`config.mk`:
```
export PLATFORM = ihp-sg13g2
export DESIGN_NAME = core_scheduler
export DESIGN_NICKNAME = d
export VERILOG_FILES = /design/src/rtl/core_scheduler.sv
export SDC_FILE = /design/constraint.sdc
export NUM_CORES = 1
export LEC_CHECK = 0
export ABC_AREA = 1
export BUFFER_PORTS_ARGS = -buffer_cell sg13g2_buf_4
export CAP_MARGIN = 20
export CELL_PAD_IN_SITES_DETAIL_PLACEMENT = 0
export CELL_PAD_IN_SITES_GLOBAL_PLACEMENT = 1
export CORE_MARGIN = 20
export CORE_UTILIZATION = 32
export CTS_BUF_LIST = sg13g2_buf_8
export CTS_CLUSTER_SIZE = 4
export DETAILED_ROUTE_END_ITERATION = 16
export GPL_ROUTABILITY_DRIVEN = 0
export GPL_TIMING_DRIVEN = 0
export PLACE_DENSITY_LB_ADDON = 0.05
export SYNTH_ARGS = -nofsm -noshare
export SYNTH_HDL_FRONTEND = slang
export SYNTH_SLANG_ARGS = --single-unit
export TNS_END_PERCENT = 20
```
`constraint.sdc`:
```
create_clock -name clock -period 1.1 [get_ports clock]
set_clock_uncertainty 0.15 [all_clocks]
set_input_delay 0.22 -clock clock [delete_from_list [all_inputs] [get_ports clock]]
set_output_delay 0.22 -clock clock [all_outputs]
set_load 0.005 [all_outputs]
```
`src/rtl/core_scheduler.sv`:
```
// Per-core pipeline sequencer: steps core_state through the instruction stages,
// stalls on the fetcher and LSUs, and owns the block's program counter.
//
// state   | meaning
// IDLE    | waiting for a block launch
// FETCH   | instruction fetch in progress, held until the fetcher reports FETCHED
// DECODE  | decoder latches the fetched instruction
// REQUEST | register files read operands, LSUs issue memory requests
// WAIT    | held until every active lane's LSU is DONE (memory ops only)
// EXECUTE | ALUs and branch units compute
// UPDATE  | register write-back, PC advance or retire on RET
// DONE    | block finished, held until the dispatcher drops start
module core_scheduler #(
  parameter int THREADS_PER_BLOCK = 4,
  parameter int PROGRAM_ADDR_BITS = 8
) (
  input  logic                                           clock,
  input  logic                                           reset,
  input  logic                                           start,
  input  logic [$clog2(THREADS_PER_BLOCK):0]             thread_count,
  input  logic                                           decoded_mem_read_enable,
  input  logic                                           decoded_mem_write_enable,
  input  logic                                           decoded_ret,
  input  logic [2:0]                                     fetcher_state,
  input  logic [2*THREADS_PER_BLOCK-1:0]                 lsu_state,
  input  logic [PROGRAM_ADDR_BITS*THREADS_PER_BLOCK-1:0] next_pc,
  output logic [PROGRAM_ADDR_BITS-1:0]                   current_pc,
  output logic [2:0]                                     core_state,
  output logic                                           done,
  output logic                                           divergence_error
);

  localparam int CW = $clog2(THREADS_PER_BLOCK) + 1;
  localparam int PA = PROGRAM_ADDR_BITS;

  localparam logic [2:0] S_IDLE    = 3'b000;
  localparam logic [2:0] S_FETCH   = 3'b001;
  localparam logic [2:0] S_DECODE  = 3'b010;
  localparam logic [2:0] S_REQUEST = 3'b011;
  localparam logic [2:0] S_WAIT    = 3'b100;
  localparam logic [2:0] S_EXECUTE = 3'b101;
  localparam logic [2:0] S_UPDATE  = 3'b110;
  localparam logic [2:0] S_DONE    = 3'b111;

  localparam logic [2:0] FETCHER_FETCHED = 3'b010;
  localparam logic [1:0] LSU_DONE        = 2'b11;

  logic [CW-1:0] active_count;
  logic          lanes_done;
  logic          lanes_diverge;
  logic [PA-1:0] lane0_pc;
  logic          mem_op;

  assign mem_op = decoded_mem_read_enable | decoded_mem_write_enable;

  // Lanes at or above the latched count are disabled and never stall or diverge.
  always_comb begin
    lanes_done    = 1'b1;
    lanes_diverge = 1'b0;
    lane0_pc      = next_pc[PA-1:0];
    for (int i = 0; i < THREADS_PER_BLOCK; i++) begin
      if (CW'(i) < active_count) begin
        if (lsu_state[2*i +: 2] != LSU_DONE) lanes_done = 1'b0;
        if (next_pc[PA*i +: PA] != lane0_pc) lanes_diverge = 1'b1;
      end
    end
  end

  always_ff @(posedge clock or negedge reset) begin
    if (!reset) begin
      core_state       <= S_IDLE;
      current_pc       <= '0;
      done             <= 1'b0;
      divergence_error <= 1'b0;
      active_count     <= '0;
    end else begin
      case (core_state)
        S_IDLE: begin
          if (start) begin
            active_count     <= thread_count;
            divergence_error <= 1'b0;
            current_pc       <= '0;
            core_state       <= S_FETCH;
          end
        end
        S_FETCH: begin
          if (fetcher_state == FETCHER_FETCHED) core_state <= S_DECODE;
        end
        S_DECODE:  core_state <= S_REQUEST;
        S_REQUEST: core_state <= S_WAIT;
        S_WAIT: begin
          if (!mem_op || lanes_done) core_state <= S_EXECUTE;
        end
        S_EXECUTE: core_state <= S_UPDATE;
        S_UPDATE: begin
          if (decoded_ret) begin
            done       <= 1'b1;
            core_state <= S_DONE;
          end else begin
            // Divergent lanes are flagged but the block follows lane 0.
            current_pc <= lane0_pc;
            if (lanes_diverge) divergence_error <= 1'b1;
            core_state <= S_FETCH;
          end
        end
        S_DONE: begin
          if (!start) begin
            done       <= 1'b0;
            core_state <= S_IDLE;
          end
        end
        default: core_state <= S_IDLE;
      endcase
    end
  end

endmodule
```
==> Word-level counts from Yosys, hierarchy flattened <==
Cells that the tools add are included.
{ "word_totals": {"regBits": 16, "inputBits": 52, "output_inout_bits": 13, "word_cells": 72} }
{ "classes": {"magnitude_cmp": 4, "n_eq_ne": 22, "muxes": 30, "n_bitwise": 1, "n_reduce_logical": 10} }
{ "ops": {"columns": ["op", "count"], "rows": [
  ["$ne A8 B8 Y1", 3],
  ["$pmux W3 S8", 1],
  ["$ne A2 B2 Y1 const B", 11],
  ["$mux W1", 19],
  ["$mux W8", 2],
  ["$pmux W8 S2", 1],
  ["$mux W3", 5],
  ["$eq A3 B3 Y1 const B", 4],
  ["$eq A3 B2 Y1 const B", 3],
  ["$reduce_and A4 Y1", 2],
  ["$lt A1 B3 Y1 const A", 2],
  ["$lt A2 B3 Y1 const A", 2],
  ["$reduce_and A3 Y1", 2],
  ["$pmux W1 S2", 2],
  ["$reduce_bool A2 Y1", 2],
  ["$eq A3 B1 Y1 const B", 1],
  ["$logic_not A3 Y1", 1],
  ["$reduce_and A2 Y1", 1],
  ["$logic_not A1 Y1", 1],
  ["$logic_or A1 B1 Y1", 1],
  ["$or A1 B1 Y1", 1]
]} }

==> Logic depth before layout (Yosys ltp) <==
Gate-level depths: netlist of run 1.
{ "depth": {"ltp_word": 12, "depth_mapped": 11} }

==> Worst setup path before layout of run 1 <==
Ideal clock, no wire load.
{ "synth_path": {"path_type": "register to register", "from": "register core_state[0]", "to": "register current_pc[4]", "setup_ns": 0.126, "t_arrival_ns": 0.895, "setup_slack_ns": -0.071, "path_stages_with_launch": 8, "n_path_buf": 2, "synth_period_minus_slack_ns": 1.171, "path_cell_list": "dfrbpq_1 > inv_8 > nand4_1 > o21ai_1 > buf_8 > buf_16 > nand3_1 > o21ai_1"} }
{ "synth_via": {"elab_chain_len": 3, "elab_cells_between_ends": 7, "cone_classes": "3 x eq/ne; 1 x mux; 3 x reduce/logical"} }
{ "synth_lines": {"columns": ["item", "line", "rtl"], "rows": [
  ["start: declaration", "28", "output logic [2:0] core_state,"],
  ["start signal: assignment", "71", "core_state <= S_IDLE;"],
  ["start signal: assignment", "83", "core_state <= S_FETCH;"],
  ["start signal: assignment", "87", "if (fetcher_state == FETCHER_FETCHED) core_state <= S_DECODE;"],
  ["$eq A3 B3 Y1 / $logic_not A3 Y1 (equally long branches)", "77", "case (core_state)"],
  ["$ne A2 B2 Y1 (no source line) / $reduce_bool A2 Y1 (equally long branches)", null, null],
  ["$reduce_and A3 Y1 (no source line)", null, null],
  ["end signal: assignment", "101", "current_pc <= lane0_pc;"],
  ["end: declaration", "27", "output logic [PROGRAM_ADDR_BITS-1:0] current_pc,"]
]} }
Several ways; a longest one is shown, not always the timed one.
A chain may end at the register's enable or synchronous reset.

==> Worst setup path in the final report of run 1 <==
Ends and elaborated chain as after synthesis.

==> results of run 1 <==
[worst max-delay path, stage by stage (launching register included)]
cell	delay [ns]
dfrbpq_2	0.21
inv_8	0.03
nand4_1	0.14
o21ai_1	0.09
buf_8	0.11
buf_16	0.07
buf_16	0.06
buf_16	0.06
nand3_1	0.07
o21ai_1	0.06
[where the power goes]
| part | internal [uW] | switching [uW] |
|---|---|---|
| Sequential | 1070 | 100 |
| Clock | 343 | 184 |
| Combinational | 730 | 454 |
[flip-flops by register name (all words and copies together), names as in the netlist]
name and flops:
current_pc 8, active_count 3, core_state 3, divergence_error 1, done 1
[Yosys cell counts (all sizes together)]
| master | instances |
|---|---|
| mux2 | 2 |
| xor2 | 6 |
| a22oi | 2 |
| nand2 | 33 |
| nor3 | 1 |
| buf | 2 |
| nand3b | 1 |
| inv | 19 |
| nand2b | 3 |
| a21oi | 5 |
| nand3 | 13 |
| nor2b | 1 |
| nor2 | 15 |
| dfrbpq | 16 |
| nand4 | 2 |
| xnor2 | 16 |
| o21ai | 14 |
[cell families after synthesis]
group	synth area share, %
simple gates	26.3
xor+xnor	15.3
compound gates	9.28
buf+inv	9.80
flops	37.5
mux	1.91
[worst max-delay path by stage]
stage / from / to / slack, ns / cells after the start
final: core_state[0] / current_pc[4] / -0.09 / 9
after global routing: active_count[2] / core_state[2] / -0.17 / 11
after CTS: core_state[0] / current_pc[4] / -0.11 / 9
after detailed placement: start / current_pc[4] / -0.67 / 9
after global placement: start / current_pc[4] / -0.22 / 7
after floorplan: core_state[2] / current_pc[4] / -0.04 / 7
[stage by stage]
stage / setup TNS [ns] / setup slack [ns] / cells / util, %
2_1_floorplan: -0.0771 / -0.0386 / 151 / -
3_3_place_gp: -1.87 / -0.218 / 215 / 49.6
3_5_place_dp: -5.38 / -0.670 / 220 / 50.2
4_1_cts: -0.918 / -0.105 / 244 / 56.0
5_1_grt: -1.44 / -0.169 / 248 / 57.3
6_report: -0.620 / -0.0940 / 248 / 57.3
[timing repair]
action / in CTS / in global routing
cloned: 0 / 0
hold buffers: 0 / 0
setup buffers: 16 / 4
pin swaps: 4 / 6
setup endpoints to repair: 13 / 13
gates resized for setup: 15 / 10
[routing by layer]
| metal | vias to the layer above | share of wire, % |
|---|---|---|
| Metal5 | - | 0 |
| Metal4 | 0 | 0.84 |
| Metal3 | 8 | 48 |
| Metal2 | 500 | 51 |
| Metal1 | 689 | - |
[final cells by class]
class                      instances  area [um^2]
timing repair buffer              89         1230
inverter                          19          142
clock inverter                     3         16.3
sequential                        16          793
buffer                             2         68.9
multi-input combinational        114         1120
clock buffer                       5          118
fill                             373         2600
==> summary.md, run 1 <==
| Metric | Value |
|---|---|
| Die Ht | 121 um |
| Clk sinks | 16 |
| Final Max Tran Viols | 0 |
| Number of setup violations in the final report | 12 |
| Post-DP Area | 3060 um^2 |
| Dominant cell type by area after synthesis | dfrbpq_1 |
| GRT overflow | 0 |
| Fin. Hold Viols | 0 |
| Hold_sp | next_pc[3] |
| Leak | 0.189 uW |
| Final WS setup | -0.0940 ns |
| Skew-Pair Late Insertion Delay | 0.14 ns |
| Worst-Margin Slew | 0.229 ns |
| Hold WC Path Type | input pin to flip-flop |
| CP Capture Type | flip-flop |
| Metal3 Usage GRT | 9.38% |
| H-tree Lvls | 2 |
| Failing checks | negative setup slack |
| Outcome | finished, violations left |
| Metal3 wire len | 2680 um |
| Max Cap Viol | 0 |
| First-pass DRT Iterations | 4 |
| Register-to-register setup slack | -0.09 ns |
| Core Area | 6100 um^2 |
| Syn Area/Cell | 13.9 um^2 |
| Sequential area share after synthesis | 37.5% |
| Worst Path Class, Setup | flip-flop to flip-flop |
| Clock Path Buffers | 2 |
| Via/cell ratio | 4.83 |
| Fin nets | 299 |
| Layout area overhead | 67.0% |
| DRC | 0 |
| Die area | 14600 um^2 |
| Ports | 65 |
| Library cells used by synthesis | 21 |
| RSZ-0062 raised after global routing | true |
| Worst vdd ir | 10.4 mV |
| Most Crowded Layer GR | Metal2 |
| DR WL/cell | 22.7 um |
| Largest net degree at the start of global routing | 9 |
| Mapped Area | 2090 um^2 |
| Global-route wire length before repair | 8500 um |
| Detailed Place HPWL | 4690 um |
| GR Util Metal4 | 0% |
| Vias in the first global route | 1369 |
| Worst Path Required | 0.96 ns |
| Worst Hold Depth | 3 |
| Reg2Reg Depth | 9 |
| Starting density of the core | 34.3% |
| Total wire length | 5620 um |
| Commonest non-fill, non-tap cell in the layout | buf_4 |
| Metal4 wire len | 47 um |
| Max-fanout violation count | 0 |
| Post-route ant nets | 0 |
| Metal2 Usage GRT | 13.0% |
| Initial antenna violation count | 0 |
| Fmax | 838 MHz |
| TAP cells | 0 |
| Root Buffer | buf_8 |
| Tcrit/Tclk final | 109% |
| Share of post-route cells with drive strength above 1 | 39.1% |
| WHS Endpoint | current_pc[3] |
| R2r startpoint | core_state[0] |
| Clock Pin Slew Worst Setup and Hold Paths | 0.03 ns |
| Synth warn | 1 |
| Via count | 1197 |
| Initial drt markers | 53 |
| Wl on Metal2 | 2890 um |
| Net Count, Synth | 203 |
| Gr usage total | 5.50% |
| Ant diodes | 0 |
| Synth top area cells | dfrbpq_1 (37%), nand2_1 (11%), xnor2_1 (11%) |
| Startpoint types | flip-flop |
| CTS tree | done |
| Finished Cell Area | 3490 um^2 |
| Core Rows | 20 |
| Max FO, Critical Path | 7 |
| Post-synthesis register bit count | 16 |
| TritonCTS buffer count | 5 |
| Hold slack final | 0.118 ns |
| Die X | 121 um |
| Post-synth top area share | 37.5% |
| Clock period minus worst slack | 1.19 ns |
| Crit path arrival time | 1.05 ns |
| Total power | 2880 uW |
| Most frequent cells in the layout | buf_4 (65), nand2_1 (29), buf_1 (18) |
| Slew HR | 90.9% |
| Port bufs | 64 |
| Mapped Cells | 151 |
| Pwr Density | 824 nW/um^2 |
| R2R Path End | current_pc[4] |
Power figures use the tool's default switching activity.
==> run 2: changes to the inputs <==
--- a/config.mk
+++ b/config.mk
@@ -6,12 +6,12 @@
 export NUM_CORES = 1
 export LEC_CHECK = 0
 export ABC_AREA = 1
-export BUFFER_PORTS_ARGS = -buffer_cell sg13g2_buf_4
+export BUFFER_PORTS_ARGS = -buffer_cell sg13g2_buf_2
 export CAP_MARGIN = 20
 export CELL_PAD_IN_SITES_DETAIL_PLACEMENT = 0
 export CELL_PAD_IN_SITES_GLOBAL_PLACEMENT = 1
 export CORE_MARGIN = 20
-export CORE_UTILIZATION = 32
+export CORE_UTILIZATION = 38
 export CTS_BUF_LIST = sg13g2_buf_8
 export CTS_CLUSTER_SIZE = 4
 export DETAILED_ROUTE_END_ITERATION = 16
==> constraint.sdc (replaced) <==
create_clock -name clock -period 1.45 [get_ports clock]
set_clock_uncertainty 0.15 [all_clocks]
set_input_delay 0.29 -clock clock [delete_from_list [all_inputs] [get_ports clock]]
set_output_delay 0.29 -clock clock [all_outputs]
set_load 0.005 [all_outputs]
==> summary.md, run 2 (synthesis gave the netlist of run 1 again) <==
| Metric | Value |
|---|---|
| Max Cap Viol | 0 (unchanged) |
| Finished Cell Area | 2860 um^2 (-18%) |
| Detailed Place HPWL | 4630 um (-1.4%) |
| Clk sinks | 16 (unchanged) |
| Ports | 65 (unchanged) |
| Largest net degree at the start of global routing | 9 (unchanged) |
| RSZ-0062 raised after global routing | false |
| Register-to-register setup slack | 0.09 ns (+0.19 ns) |
| Starting density of the core | 41.6% (+7.3 points) |
| Clock period minus worst slack | 1.36 ns (+0.164 ns) |
| Leak | 0.152 uW (-20%) |
| CP max stage cell | dfrbpq_2 |
| Core Rows | 18 (-10%) |
| Via/cell ratio | 5.18 (+7.4%) |
| Storage element area | 787 um^2 (-0.69%) |
| CP Capture Type | flip-flop |
| Gr usage total | 5.77% (+0.27 points) |
| Most frequent cells in the layout | buf_2 (64), nand2_1 (32), xnor2_1 (16) |
| Pwr Density | 652 nW/um^2 (-21%) |
| CTS tree | done |
| Core Area | 5030 um^2 (-17%) |
| Initial drt markers | 54 (+1.9%) |
| Top flop regs | current_pc (8), active_count (3), core_state (3) |
| Slew HR | 90.9% (about the same) |
| Wl on Metal2 | 2890 um (+0.17%) |
| Ant diodes | 0 (unchanged) |
| Worst Hold Depth | 2 (-1) |
| Fin. Hold Viols | 0 (unchanged) |
| WHS Endpoint | divergence_error |
| Metal4 wire len | 50 um (+6.4%) |
| Fin nets | 280 (-6.4%) |
| CP bufs+invs | 5 (unchanged) |
| H-tree Lvls | 2 (unchanged) |
| Fmax | 736 MHz (-12%) |
| Metal3 wire len | 2310 um (-14%) |
| Placed cell count | 220 (unchanged) |
| Post-route ant nets | 0 (unchanged) |
| Top delay family on crit path | buffers and inverters |
| Startpoint types | flip-flop |
| Clock Pin Slew Worst Setup and Hold Paths | 0.02 ns (about the same) |
| Die area | 13000 um^2 (-11%) |
| Max stage delay on crit path | 0.21 ns (about the same) |
| DRC | 0 (unchanged) |
| Max FO, Critical Path | 8 (+1) |
| Root Buffer | buf_8 |
| Outcome | finished, final reports clean |
| Clock Path Buffers | 2 (unchanged) |
| Largest register FFs | 8 (unchanged) |
| Crit-path cells | inv_4 -> nor2_2 -> nand2_2 -> o21ai_1 -> buf_8 -> buf_4 -> buf_16 -> buf_4 -> nand3_1 -> o21ai_1 |
| Port bufs | 64 (unchanged) |
| Footprint of the multi-input gates | 1110 um^2 (-1.3%) |
| Global-route wire length before repair | 7920 um (-6.9%) |
| Worst vdd ir | 5.81 mV (-44%) |
| Hold_sp | divergence_error |
| Number of setup violations in the final report | 0 (-12) |
| Fillers | 303 (-19%) |
| TritonCTS buffer count | 5 (unchanged) |
| Max-fanout violation count | 0 (unchanged) |
| Largest reg by FF count | current_pc |
| Via count | 1171 (-2.2%) |
| Die X | 114 um (-5.5%) |
| Worst-Margin Slew | 0.228 ns (-0.00180 ns) |
| R2R Path End | current_pc[4] |
| Commonest non-fill, non-tap cell in the layout | buf_2 |
| Final Max Tran Viols | 0 (unchanged) |
| Hold WC Path Type | flip-flop to flip-flop |
| R2r startpoint | core_state[1] |
| Reg2Reg Depth | 10 (+1) |
| Total wire length | 5250 um (-6.5%) |
| Crit path arrival time | 1.21 ns (+0.16 ns) |
| First-pass DRT Iterations | 4 (unchanged) |
| TAP cells | 0 (unchanged) |
| Worst Path Required | 1.31 ns (+0.35 ns) |
| Skew-Pair Late Insertion Delay | 0.14 ns (about the same) |
| GRT overflow | 0 (unchanged) |
| Hold buffers post-CTS | 0 (unchanged) |
| Share of post-route cells with drive strength above 1 | 37.2% (-1.9 points) |
| Vias in the first global route | 1215 (-11%) |
| Tcrit/Tclk final | 93.6% (-15 points) |
| Worst Path Class, Setup | flip-flop to flip-flop |
| Post-DP Area | 2710 um^2 (-12%) |
| Die Ht | 114 um (-5.5%) |
| Top sig layer | Metal4 |
| DR WL/cell | 23.2 um (+2.6%) |
| Initial antenna violation count | 0 (unchanged) |
| Final Non-Filler Cells | 226 (-8.9%) |
| Layout area overhead | 36.7% |
run 2: cell count changes in the layout (fill, tap and decap cells not counted), sizes merged:
cell / delta
buf: -19
inv: -3
run 2: how the worst max path moves through the flow:
stage | startpoint | end | slack [ns] | depth (start not counted)
after floorplan | start | current_pc[4] | 0.26 | 6
after global placement | start | current_pc[5] | 0.07 | 7
after detailed placement | start | current_pc[4] | -0.39 | 9
after CTS | core_state[1] | current_pc[4] | 0.004 | 10
after global routing | core_state[1] | current_pc[4] | 0.01 | 10
final | core_state[1] | current_pc[4] | 0.09 | 10
run 2: final cells by class:
class / instances / area share [%]
Multi-Input combinational cell: 114 / 38.8
Sequential cell: 16 / 27.5
Timing Repair Buffer: 70 / 22.3
Inverter: 19 / 4.76
Clock buffer: 5 / 4.12
Buffer: 2 / 2.41
run 2: worst min-delay path: cells and delay by family, from the launching register on:
family | cells | cell delay, ns
DFF | 1 | 0.17
and+or+nand+nor | 2 | 0.08
run 2: power breakdown:
| group | internal [uW] | switching, uW | total [uW] |
|---|---|---|---|
| Clock | 253 | 118 | 371 |
| Combinational | 328 | 285 | 613 |
| Sequential | 803 | 78.4 | 881 |
run 2: metal layers:
layer / global-route usage, % / vias to the layer above
Metal4: 0 / 0
Metal5: 0 / -
Metal3: 8.69 / 16
Metal1: - / 651
Metal2: 15.2 / 504
run 2: per-stage QoR:
stage	hold slack, ns	total power, uW	worst slack (ns)	util, %	setup TNS (ns)
floorplan	0.122	1250	0.259	-	0
global placement	0.131	1450	0.0700	53.1	0
global route	0.162	1970	0.0140	56.9	0
finish	0.140	1860	0.0921	56.9	0
CTS	0.148	1870	0.00376	56.6	0
detailed placement	0.138	1480	-0.390	53.9	-2.39
run 2: timing repair:
item,4_1_cts,5_1_grt
cloned,0,0
resized for setup,6,2
pin swaps,2,1
endpoints found under the setup margin,9,2
setup buffers,1,0
==> run 3: changes to the inputs <==
==> constraint.sdc (replaced) <==
create_clock -name clock -period 1.45 [get_ports clock]
set_clock_uncertainty 0.15 [all_clocks]
set_input_delay 0.0725 -clock clock [delete_from_list [all_inputs] [get_ports clock]]
set_output_delay 0.0725 -clock clock [all_outputs]
set_load 0.005 [all_outputs]
==> summary.md, run 3 (synthesis gave the netlist of run 1 again) <==
| Metric | Value |
|---|---|
| Total wire length | 5340 um (+1.6%) |
| Dpl ws | -0.311 ns (+0.0799 ns) |
| Worst Path Required | 1.31 ns (about the same) |
| Initial drt markers | 60 (+11%) |
| Max-fanout violation count | 0 (unchanged) |
| H-tree Lvls | 2 (unchanged) |
| Outcome | finished, final reports clean |
| TAP cells | 0 (unchanged) |
| Commonest non-fill, non-tap cell in the layout | buf_2 |
| Largest reg by FF count | current_pc |
| RSZ-0062 raised after global routing | false |
| Final WS setup | 0.0953 ns (+0.00318 ns) |
| Fmax | 738 MHz (+0.23%) |
| GRT overflow | 0 (unchanged) |
| Global-route wire length before repair | 8090 um (+2.2%) |
| Largest register FFs | 8 (unchanged) |
| Clock Path Buffers | 2 (unchanged) |
| Port bufs | 64 (unchanged) |
| Layout area overhead | 40.6% |
| Worst vdd ir | 5.79 mV (-0.32%) |
| Via count | 1159 (-1.0%) |
| Clk sinks | 16 (unchanged) |
| First-pass DRT Iterations | 4 (unchanged) |
| Final Max Tran Viols | 0 (unchanged) |
| Share of post-route cells with drive strength above 1 | 36.4% (-0.80 points) |
| Die Ht | 114 um (unchanged) |
| TritonCTS buffer count | 5 (unchanged) |
| Most frequent cells in the layout | buf_2 (64), nand2_1 (32), xnor2_1 (16) |
| Max Cap Viol | 0 (unchanged) |
| Vias in the first global route | 1228 (+1.1%) |
| Fin. Hold Viols | 0 (unchanged) |
| Root Buffer | buf_8 |
| Post-route ant nets | 0 (unchanged) |
| Crit-path cells | inv_4 -> nor2_2 -> nand2_2 -> o21ai_1 -> buf_8 -> buf_4 -> buf_16 -> buf_4 -> nand3_1 -> o21ai_1 |
| Pwr Density | 636 nW/um^2 (-2.5%) |
| Die X | 114 um (unchanged) |
| Fillers | 301 (-0.66%) |
| CP max stage cell | dfrbpq_2 |
| DR WL/cell | 23.1 um (-0.58%) |
| Max FO, Critical Path | 8 (unchanged) |
| CTS tree | done |
| Die area | 13000 um^2 (unchanged) |
| Clock period minus worst slack | 1.35 ns (-0.00318 ns) |
| Leak | 0.148 uW (-2.6%) |
| CP Capture Type | flip-flop |
| Worst-Margin Slew | 0.227 ns (-0.000739 ns) |
| Core Rows | 18 (unchanged) |
| Fin nets | 285 (+1.8%) |
| Hold WC Path Type | input pin to flip-flop |
| Starting density of the core | 41.6% (unchanged) |
| Ports | 65 (unchanged) |
| Crit path arrival time | 1.21 ns (about the same) |
| Number of setup violations in the final report | 0 (unchanged) |
| Top flop regs | current_pc (8), active_count (3), core_state (3) |
| Detailed Place HPWL | 4630 um (unchanged) |
| Initial antenna violation count | 0 (unchanged) |
| Skew-Pair Late Insertion Delay | 0.13 ns (about the same) |
| Core Area | 5030 um^2 (unchanged) |
| Via/cell ratio | 5.02 (-3.2%) |
| Setup TNS | 0 ns (unchanged) |
| Slew HR | 91.0% (about the same) |
| Tcrit/Tclk final | 93.4% (-0.22 points) |
| Gr usage total | 5.86% (+0.089 points) |
| Clock Pin Slew Worst Setup and Hold Paths | 0.02 ns (about the same) |
| Ant diodes | 0 (unchanged) |
| DRC | 0 (unchanged) |
| Worst Path Class, Setup | flip-flop to flip-flop |
| Max stage delay on crit path | 0.21 ns (about the same) |
| Largest net degree at the start of global routing | 9 (unchanged) |
| Total power | 1870 uW (+0.33%) |
| Startpoint types | flip-flop |
==> run 3: cell count changes in the layout (fill, tap and decap cells not counted), sizes merged <==
cell and delta:
dlygate4sd3 +5
==> run 3: layout make-up <==
| type | count | area [um^2] | area share, % |
|---|---|---|---|
| plain buffers | 2 | 68.9 | 2.34 |
| clock buffers | 5 | 118 | 4.01 |
| inverters | 19 | 136 | 4.63 |
| multi-input cells | 114 | 1110 | 37.8 |
| flip-flops and latches | 16 | 787 | 26.8 |
| repair buffers | 75 | 720 | 24.5 |
==> run 3: report_power, final <==
part / switching (uW) / total [uW] / internal [uW]
clock: 116 / 369 / 253
combinational: 285 / 621 / 335
sequential: 78.3 / 881 / 803
==> run 3: path summary, 6_finish.rpt <==
check	cells after the start	to	from	slack, ns
max	10	current_pc[4]	core_state[1]	0.1
min	3	current_pc[2]	next_pc[2]	0.005
max reg2reg	10	current_pc[4]	core_state[1]	0.1
min reg2reg	2	divergence_error	divergence_error	0.14
max in group asynchronous	2	current_pc[0]	reset	0.91
min in group asynchronous	2	core_state[0]	reset	0.21
==> run 3: worst max-delay path, delay by kind of cell, from the launching register on <==
family / cells / cell delay (ns)
buffers and inverters: 5 / 0.45
and+or+nand+nor: 3 / 0.23
DFF: 1 / 0.21
AOI/OAI and AO/OA: 2 / 0.20
==> run 3: routing by layer <==
layer | up-vias | part of all wire (%) | routed length, um | GRT usage [%]
Metal5 | - | 0 | 0 | 0
Metal4 | 0 | 1.1 | 60 | 0
Metal3 | 11 | 43 | 2310 | 8.60
Metal1 | 661 | - | - | -
Metal2 | 487 | 56 | 2970 | 15.7
==> run 3: metrics by stage <==
stage               util, %  instance area (um^2)  hold slack (ns)  std cells
floorplan                 -                  2090           0.0195        151
detailed placement     53.9                  2710            0.105        220
CTS                    58.3                  2930          0.00104        231
global route           58.5                  2940           0.0113        231
global placement       53.1                  2670            0.104        215
finish                 58.5                  2940          0.00477        231
==> run 3: timing repair <==
| action | in CTS | in global routing |
|---|---|---|
| setup buffers | 1 | 0 |
| hold endpoints to repair | 6 | 0 |
| pin swaps | 2 | 1 |
| gates resized for setup | 6 | 2 |
| hold buffers | 5 | 0 |
| endpoints found under the setup margin | 9 | 2 |
